File: src/rtl/sumador_serial.sv
// sumador_serial: bit-serial adder. Adds two ANCHO-bit operands one bit per
// clock, LSB first, using a single one-bit full adder and a registered carry.
// A start/done handshake sequences the operation.
//
// Ports:
//   Reloj          in   clock, rising edge
//   Reset_n        in   synchronous active-low reset
//   Inicio         in   start request, sampled only while idle
//   OperandoA      in   [ANCHO-1:0] first operand, captured on accept
//   OperandoB      in   [ANCHO-1:0] second operand, captured on accept
//   AcarreoEntrada in   carry-in, captured on accept
//   Ocupado        out  high while bits are being added
//   Listo          out  one-cycle pulse when the result becomes valid
//   Suma           out  [ANCHO-1:0] result of the last completed operation
//   AcarreoSalida  out  carry-out of the last completed operation

// One-bit full adder cell: the combinational building block of the datapath.
module SumadorCompleto (
  input  logic a,
  input  logic b,
  input  logic acarreo_entrada,
  output logic acarreo_salida,
  output logic suma
);
  assign suma           = a ^ b ^ acarreo_entrada;
  assign acarreo_salida = (a & b) | (acarreo_entrada & (a ^ b));
endmodule

module sumador_serial #(
  parameter int ANCHO = 8
) (
  input  logic             Reloj,
  input  logic             Reset_n,
  input  logic             Inicio,
  input  logic [ANCHO-1:0] OperandoA,
  input  logic [ANCHO-1:0] OperandoB,
  input  logic             AcarreoEntrada,
  output logic             Ocupado,
  output logic             Listo,
  output logic [ANCHO-1:0] Suma,
  output logic             AcarreoSalida
);

  localparam int CW = $clog2(ANCHO + 1);

  typedef enum logic [1:0] {
    REPOSO  = 2'd0,
    SUMANDO = 2'd1,
    FIN     = 2'd2
  } estado_t;

  estado_t          estado;
  estado_t          siguiente;
  logic [ANCHO-1:0] reg_a;
  logic [ANCHO-1:0] reg_b;
  logic [ANCHO-1:0] resultado;
  logic             acarreo;
  logic [CW-1:0]    contador;
  logic             bit_suma;
  logic             bit_acarreo;
  logic             ultimo;

  SumadorCompleto u_celda (
    .a              (reg_a[0]),
    .b              (reg_b[0]),
    .acarreo_entrada(acarreo),
    .acarreo_salida (bit_acarreo),
    .suma           (bit_suma)
  );

  // The bit being added this cycle is the last one once the counter has
  // reached ANCHO-1; the edge that consumes it also moves to FIN.
  assign ultimo = (contador == CW'(ANCHO - 1));

  always_ff @(posedge Reloj) begin
    if (!Reset_n) begin
      estado <= REPOSO;
    end else begin
      estado <= siguiente;
    end
  end

  always_comb begin
    siguiente = estado;
    Ocupado   = 1'b0;
    Listo     = 1'b0;
    case (estado)
      REPOSO: begin
        if (Inicio) siguiente = SUMANDO;
      end
      SUMANDO: begin
        Ocupado = 1'b1;
        if (ultimo) siguiente = FIN;
      end
      FIN: begin
        Listo     = 1'b1;
        siguiente = REPOSO;
      end
      default: siguiente = REPOSO;
    endcase
  end

  // Datapath. Operands shift right so bit 0 always feeds the adder; sum bits
  // enter the result at the MSB so after ANCHO shifts the result is aligned.
  // The visible result is only updated on the final bit so it holds steady
  // through idle time and the whole of the next operation.
  always_ff @(posedge Reloj) begin
    if (!Reset_n) begin
      reg_a         <= '0;
      reg_b         <= '0;
      resultado     <= '0;
      acarreo       <= 1'b0;
      contador      <= '0;
      Suma          <= '0;
      AcarreoSalida <= 1'b0;
    end else begin
      case (estado)
        REPOSO: begin
          if (Inicio) begin
            reg_a    <= OperandoA;
            reg_b    <= OperandoB;
            acarreo  <= AcarreoEntrada;
            contador <= '0;
          end
        end
        SUMANDO: begin
          resultado <= {bit_suma, resultado[ANCHO-1:1]};
          reg_a     <= {1'b0, reg_a[ANCHO-1:1]};
          reg_b     <= {1'b0, reg_b[ANCHO-1:1]};
          acarreo   <= bit_acarreo;
          contador  <= contador + CW'(1);
          if (ultimo) begin
            Suma          <= {bit_suma, resultado[ANCHO-1:1]};
            AcarreoSalida <= bit_acarreo;
          end
        end
        default: ;
      endcase
    end
  end

endmodule

File: config.mk
export PLATFORM = asap7
export DESIGN_NAME = sumador_serial
export DESIGN_NICKNAME = d
export VERILOG_FILES = /design/src/rtl/sumador_serial.sv
export SDC_FILE = /design/constraint.sdc
export NUM_CORES = 1
export LEC_CHECK = 0
export ABC_AREA = 1
export CAP_MARGIN = 20
export CORE_MARGIN = 1
export CORE_UTILIZATION = 35
export CORNER = WC
export CTS_CLUSTER_DIAMETER = 8
export CTS_CLUSTER_SIZE = 16
export DETAILED_ROUTE_END_ITERATION = 12
export DONT_BUFFER_PORTS = 1
export PLACE_DENSITY = 0.54
export SYNTH_ARGS = -nofsm -noshare
export SYNTH_HDL_FRONTEND = slang
export SYNTH_SLANG_ARGS = --single-unit
File: constraint.sdc
# times in ps, capacitances in fF
create_clock -name Reloj -period 280 [get_ports Reloj]
set_clock_uncertainty 10 [all_clocks]
set_input_delay 14 -clock Reloj [delete_from_list [all_inputs] [get_ports Reloj]]
set_output_delay 14 -clock Reloj [all_outputs]
set_load 1 [all_outputs]
==> run summary, run 1 <==
### Status
• **status** finished with violations
• **violated checks** hold timing, setup timing

### Clock network
• **TritonCTS sink count** 39
• **clock-pin slew on the worst setup and hold paths** 58 ps
• **root buffer cell** BUFx2_ASAP7_75t_R
• **number of clock buffers inserted by TritonCTS** 5
• **TritonCTS clock tree** built
• **maximum number of buffers from clock root to sink** 2
• **total number of H-tree levels** 2
• **number of buffers added to fix hold violations after cts** 54
• **Skew-Pair Late Insertion Delay** 80 ps

### Setup path
• **cell occurring most often along the worst timing path** BUFx3_ASAP7_75t_R
• **reg-to-reg endpoint** contador[2]$_SDFFE_PN0P_
• **R2R Setup Slk** -34 ps
• **r2r worst-path depth** 6
• **worst-path cell chain** BUFx3, INVx4, OAI21x1, BUFx3, AND2x4, OA21x2
• **crit path launch type** flop
• **timing endpoint of the critical path** contador[2]$_SDFFE_PN0P_
• **maximum single-stage delay on the critical path** 91 ps
• **FF-to-FF Start** estado[0]$_SDFFE_PN0P_
• **origin of the worst setup path** estado[0]$_SDFFE_PN0P_
• **CP Capture Type** flop
• **Slowest cell on crit path** DFFHQNx1_ASAP7_75t_R
• **Data arrival, critical path** 363 ps
• **category of the critical setup timing path** reg -> reg
• **required time of the critical path** 329 ps
• **worst-path maximum fanout** 4

### Floorplan
• **effective utilization at floorplan** 36.3%
• **core footprint** 76.5 um2
• **num ports** 31
• **Die Area** 119 um2
• **total number of placement rows** 32
• **chip height** 10.9 um
• **die width** 10.9 um

### Logic synthesis
• **yosys warns** 1
• **gate count of the mapped netlist** 209
• **number of nets in the synthesized netlist** 230
• **sequential element share of the synthesized area** 40.9%
• **Syn Area/Cell** 0.133 um2
• **Post-Synthesis Cell Area** 27.8 um2
• **count of distinct cell types in the synthesized netlist** 21
• **Synth Register Bits** 39

### Pwr
• **static power due to leakage** 464 nW
• **Switching Share** 28.9%
• **Pwr Density** 7200 mW/mm2
• **clock share of power** 21.8%
• **cell internal pwr** 194 uW
• **power consumption** 274 uW
• **net switching power** 79.1 uW
• **IR drop worst, VDD** 2070 uV
• **power share of the sequential group** 52.6%
• **part of the total power dissipated in combinational logic** 25.6%

### Route
• **average via count per standard cell** 5.57
• **Total Routed Length** 518 um
• **total vias in the final route** 2,049
• **starting DRC count in detailed routing** 27
• **post-DR wirelength/cell** 1.41 um
• **total DRC errors in the routed layout** 0
• **post-detailed-route count of antenna-violating nets** 0
• **length of the first detailed-routing pass in iterations** 2

### Place
• **Cell Area, Placed** 31.8 um2
• **Buffers on Ports** 0
• **gp weighted congestion** 0.520
• **estimated wirelength of the detail-placed design** 353 um
• **placed cell count** 296

### Timing
• **Final Setup Violations** 40
• **Slew Viols, Final** 0
• **fraction of the cycle the final worst path needs** 112%
• **worst hold slack after final layout** -39.6 ps
• **FMAX** 3.19 GHz
• **headroom to the max-slew limit** 70.8%
• **setup TNS** -894 ps
• **number of hold violations in the final report** 20
• **final setup slack of the worst path** -33.7 ps
• **transition time at the pin with the least slew margin** 93.3 ps
• **RSZ-0062 raised after global routing** true
• **time the worst path needs with I/O delays and setup** 314 ps

### Cells and area
• **diode insertion count for antenna repair** 0
• **area growth from synthesis to layout** 36.9%
• **share of cells above drive strength 1** 44.4%
• **Finished Layout Cells** 368
• **final net count** 325
• **Final Cell Area** 38.0 um2

### Global routing
• **Overall Global Routing Usage** 5.75%
• **maximum number of pins on one net before global-route repair** 18
• **vias in the first global route** 2,040
• **global-route wire length before repair** 893 um
• **overflow left after global routing** 0

### Min path
• **type of the tightest min-delay check** in -> reg

### Run
• **max-cap viol count** 0

## how the worst min path moves through the flow
stage,startpoint,to,slack (ps),depth (start not counted)
final,Inicio,reg_a[7]$_SDFFE_PN0P_,-40,3
after global routing,Inicio,reg_a[7]$_SDFFE_PN0P_,-43,3
after CTS,Inicio,reg_a[7]$_SDFFE_PN0P_,-40,3
after detailed placement,Reset_n,estado[0]$_SDFFE_PN0P_,11,1
after global placement,Reset_n,estado[0]$_SDFFE_PN0P_,11,1
after floorplan,Reset_n,estado[0]$_SDFFE_PN0P_,9,1
## area by class of cell
class / count / area, um2
Clock buffer: 6 / 0.437
Clock inverter: 1 / 0.0729
Fill cell: 420 / 38.5
Inverter: 24 / 1.17
Multi-Input combinational cell: 133 / 14.4
Sequential cell: 39 / 11.4
Tap cell: 64 / 1.87
Timing Repair Buffer: 101 / 8.75
## stage by stage
stage | utilization, % | worst slack (ps) | hold slack (ps)
after detailed placement | 41.6 | -28.0 | 10.7
after global placement | 41.6 | -28.5 | 10.9
final | 49.7 | -33.7 | -39.6
after CTS | 49.0 | -35.5 | -39.6
after global routing | 49.7 | -47.4 | -42.6
after floorplan | - | -29.8 | 8.97
## repair_timing
action                                  4_1_cts  5_1_grt
pin swaps                                    19        7
endpoints found under the setup margin       39       40
cloned                                        1        0
endpoints found under the hold margin        35       20
resized for setup                            20        6
setup buffers                                 6        4
## sequential cells by signal, indices dropped and copies added (netlist names)
register       cells
Suma               8
reg_a              8
acarreo            1
reg_b              8
contador           4
estado             2
AcarreoSalida      1
resultado          7
## placed cells by master (no fill, tap or decap), types with 3 or more instances in the layout
cell	synthesis	routed
AOI211x1_ASAP7_75t_R	7	7
NAND2x1_ASAP7_75t_R	5	5
NOR2x2_ASAP7_75t_R	0	3
AO21x1_ASAP7_75t_R	22	22
DFFHQNx1_ASAP7_75t_R	39	39
OA21x2_ASAP7_75t_R	14	14
AOI21x1_ASAP7_75t_R	33	33
BUFx2_ASAP7_75t_R	3	76
OAI21x1_ASAP7_75t_R	4	4
AND3x1_ASAP7_75t_R	8	7
BUFx3_ASAP7_75t_R	5	19
NOR2x1_ASAP7_75t_R	32	29
BUFx6f_ASAP7_75t_R	4	10
INVx1_ASAP7_75t_R	22	18
INVx2_ASAP7_75t_R	1	5
## synthesized netlist by cell type, drive strengths merged
| cell | instances | area (um2) |
|---|---|---|
| AOI21 | 33 | 3.85 |
| INV | 24 | 1.09 |
| AO21 | 22 | 1.92 |
| OAI21 | 4 | 0.467 |
| AOI22 | 2 | 0.292 |
| NOR2 | 32 | 2.80 |
| AND2 | 2 | 0.175 |
| DFFHQN | 39 | 11.4 |
| NAND3 | 2 | 0.321 |
| OA21 | 14 | 1.43 |
| BUF | 13 | 1.36 |
| AOI211 | 7 | 1.22 |
| NAND2 | 6 | 0.583 |
| AND3 | 8 | 0.700 |
| FA | 1 | 0.204 |
## logic make-up (layout without fill, tap and decap cells)
| family | count (synthesis) | count (layout) | share of synthesized area (%) |
|---|---|---|---|
| fa+ha+maj | 1 | 1 | 0.735 |
| compound gates | 82 | 82 | 33.1 |
| buf+inv | 37 | 132 | 8.81 |
| simple gates | 50 | 50 | 16.5 |
| flops | 39 | 39 | 40.9 |
## critical path: cells and delay by family, from the launching register on
kind,cells,cell delay (ps)
buf+inv,3,96
simple gates,1,29
compound gates,2,68
flops,1,91
## power groups by stage
stage / combinational (mW) / sequential [mW] / clock (mW)
6_report: 0.0700 / 0.144 / 0.0598
5_1_grt: 0.0736 / 0.145 / 0.0640
4_1_cts: 0.0686 / 0.144 / 0.0604
3_5_place_dp: 0.0518 / 0.149 / 0
3_3_place_gp: 0.0517 / 0.149 / 0
2_1_floorplan: 0.0418 / 0.149 / 0
## layer usage
metal	part of all wire (%)	wire length [um]	GRT usage, %	vias up
M1	-	-	-	877
M2	42	220	12.7	1080
M3	46	237	10.4	62
M4	4.4	23	1.91	30
M5	6.9	36	3.26	0
M6	0	0	0	0
M7	0	0	0	-
Note: power is estimated with default switching activity, not from simulation.
==> run 2: changes to the inputs <==
- PLACE_DENSITY: 0.54 -> 0.52
- SETUP_SLACK_MARGIN: default -> 30.0
- clock period: 280 -> 375 ps (I/O delays scaled with it)
==> run 2 against run 1 <==
Effect of this change: the flow now finishes without violations; global-route usage is 0.21 points lower; routed wire length is 2.3% lower; die area stayed put; power is 25% lower.
==> run summary, run 2 (same netlist as run 1, synthesis figures left out) <==
### Min path
• **launch point of the worst hold path** OperandoA[7], was Inicio
• **type of the tightest min-delay check** in -> reg, unchanged

### Global routing
• **Top Usage Layer GRT** M2, unchanged
• **vias in the first global route** 1,951, was 2,040
• **Overall Global Routing Usage** 5.53%, was 5.75%
• **overflow left after global routing** 0, unchanged
• **GR M2 Demand/Resource** 12.4%, was 12.7%
• **M4 Track Usage GR** 1.91%, unchanged
• **fraction of M3 tracks used by global routing** 10.1%, was 10.4%
• **global-route wire length before repair** 857 um, was 893 um
• **maximum number of pins on one net before global-route repair** 35, was 18

### Timing
• **Final Setup Violations** 0, was 40
• **time the worst path needs with I/O delays and setup** 329 ps
• **FMAX** 3.04 GHz
• **number of hold violations in the final report** 0, was 20
• **fraction of the cycle the final worst path needs** 87.9%
• **RSZ-0062 raised after global routing** false, was true
• **transition time at the pin with the least slew margin** 214 ps, was 93.3 ps
• **headroom to the max-slew limit** 33.1%, was 70.8%
• **setup TNS** 0 ps, was -894 ps
• **Slew Viols, Final** 0, unchanged

### Route
• **Total Routed Length** 506 um, was 518 um
• **post-DR wirelength/cell** 1.48 um, was 1.41 um
• **starting DRC count in detailed routing** 21, was 27
• **total DRC errors in the routed layout** 0, unchanged
• **average via count per standard cell** 5.85, was 5.57
• **total vias in the final route** 1,999, was 2,049
• **length of the first detailed-routing pass in iterations** 3, was 2
• **post-detailed-route count of antenna-violating nets** 0, unchanged

### Cells and area
• **Multi-input gate area** 14.0 um2, was 14.4 um2
• **register area** 11.4 um2, unchanged
• **diode insertion count for antenna repair** 0, unchanged
• **share of cells above drive strength 1** 37.1%, was 44.4%
• **most common cell after layout, fill and taps aside** BUFx2_ASAP7_75t_R, unchanged
• **commonest non-fill, non-tap cells in the layout** BUFx2_ASAP7_75t_R (77), DFFHQNx1_ASAP7_75t_R (39), AOI21x1_ASAP7_75t_R (33), NOR2x1_ASAP7_75t_R (31), AO21x1_ASAP7_75t_R (22), was BUFx2_ASAP7_75t_R (76), DFFHQNx1_ASAP7_75t_R (39), AOI21x1_ASAP7_75t_R (33), NOR2x1_ASAP7_75t_R (29), AO21x1_ASAP7_75t_R (22)
• **FILL cells** 426, was 420
• **largest registers in the final layout** Suma: 8 flops, reg_a: 8 flops, reg_b: 8 flops, unchanged
• **area growth from synthesis to layout** 24.9%, was 36.9%
• **final net count** 298, was 325

### Pwr
• **static power due to leakage** 378 nW, was 464 nW
• **IR drop worst, VDD** 1170 uV, was 2070 uV
• **power consumption** 205 uW, was 274 uW
• **Pwr Density** 5920 mW/mm2, was 7200 mW/mm2

### Setup path
• **required time of the critical path** 346 ps, was 329 ps
• **origin of the worst setup path** estado[1]$_SDFFE_PN0P_, was estado[0]$_SDFFE_PN0P_
• **category of the critical setup timing path** reg -> out, was reg -> reg
• **R2R Setup Slk** 47 ps, was -34 ps
• **worst-path maximum fanout** 4, unchanged
• **Data arrival, critical path** 301 ps, was 363 ps
• **CP Capture Type** output pin, was flop
• **crit path launch type** flop, unchanged
• **FF-to-FF Start** contador[2]$_SDFFE_PN0P_, was estado[0]$_SDFFE_PN0P_

### Floorplan
• **num ports** 31, unchanged
• **total number of placement rows** 32, unchanged
• **Die Area** 119 um2, unchanged
• **core footprint** 76.5 um2, unchanged
• **effective utilization at floorplan** 36.3%, unchanged
• **die width** 10.9 um, unchanged
• **chip height** 10.9 um, unchanged

### Clock network
• **Skew-Pair Late Insertion Delay** 80 ps, about the same
• **total number of H-tree levels** 2, unchanged
• **TritonCTS sink count** 39, unchanged
• **root buffer cell** BUFx2_ASAP7_75t_R, unchanged
• **clock-pin slew on the worst setup and hold paths** 57 ps, was 58 ps
• **maximum number of buffers from clock root to sink** 2, unchanged
• **number of clock buffers inserted by TritonCTS** 5, unchanged
• **TritonCTS clock tree** built, unchanged

### Place
• **Buffers on Ports** 0, unchanged
• **estimated wirelength of the detail-placed design** 327 um, was 353 um
• **gp weighted congestion** 0.513, was 0.520

### Run
• **max-cap viol count** 0, unchanged

### Status
• **status** finished, final reports clean, was finished with violations

==> run 2: changes by cell type in the layout (fill, tap and decap cells not counted), moves of 2 or more <==
cell and delta:
BUFx3_ASAP7_75t_R -18, AND2x2_ASAP7_75t_R +2, INVx2_ASAP7_75t_R -4, BUFx12f_ASAP7_75t_R -2
AND2x4_ASAP7_75t_R -2, INVx1_ASAP7_75t_R +3, NOR2x1_ASAP7_75t_R +2, BUFx6f_ASAP7_75t_R -8
NOR2x2_ASAP7_75t_R -2
==> run 2: what timing repair did <==
item                                    4_1_cts  5_1_grt
endpoints found under the setup margin       11        8
setup buffers                                 1        3
endpoints found under the hold margin        23        4
gates resized for setup                       1        1
hold buffers                                 60        3
==> run 2: worst max-delay path, stage by stage (launching register included) <==
cell and delay [ps]:
DFFHQNx1_ASAP7_75t_R 116, INVx1_ASAP7_75t_R 39, NOR2x2_ASAP7_75t_R 31, BUFx2_ASAP7_75t_R 36
==> run 2: layout make-up <==
class	instances	area share (%)
Clock buffer	8	2.06
Sequential cell	39	32.8
Multi-Input combinational cell	133	40.4
Tap cell	64	5.38
Inverter	24	3.24
Timing Repair Buffer	74	16.1
==> run 2: per-layer routing <==
layer | vias to the layer above | routed length (um)
M2 | 1088 | 218
M7 | - | 0
M1 | 824 | -
M3 | 62 | 234
M6 | 0 | 0
M4 | 25 | 25
M5 | 0 | 28
==> run 2: metrics by stage <==
step / instances / hold slack (ps) / instance area [um2] / util, % / worst slack, ps
floorplan: 209 / 13.7 / 27.8 / - / 64.5
global placement: 267 / 14.5 / 29.0 / 37.9 / 43.8
detailed placement: 267 / 14.9 / 29.0 / 37.9 / 38.0
CTS: 336 / 0.0941 / 34.2 / 44.7 / 37.9
global route: 342 / 0.566 / 34.7 / 45.4 / 30.1
finish: 342 / 4.50 / 34.7 / 45.4 / 45.5
==> run 2: final timing paths <==
| path | endpoint | depth (start not counted) |
|---|---|---|
| hold / removal | reg_a[7]$_SDFFE_PN0P_ | 5 |
| setup / recovery | Ocupado | 3 |
| setup reg to reg | contador[3]$_SDFFE_PN0P_ | 5 |
| hold reg to reg | resultado[2]$_SDFFE_PN0P_ | 1 |
==> run 2: power breakdown <==
group | total, mW | switching [mW] | leakage (nW) | internal [mW]
sequential | 0.108 | 0.00378 | 105 | 0.104
combinational | 0.0429 | 0.0223 | 262 | 0.0203
clock | 0.0549 | 0.0314 | 10.8 | 0.0234
total | 0.205 | 0.0575 | 378 | 0.148
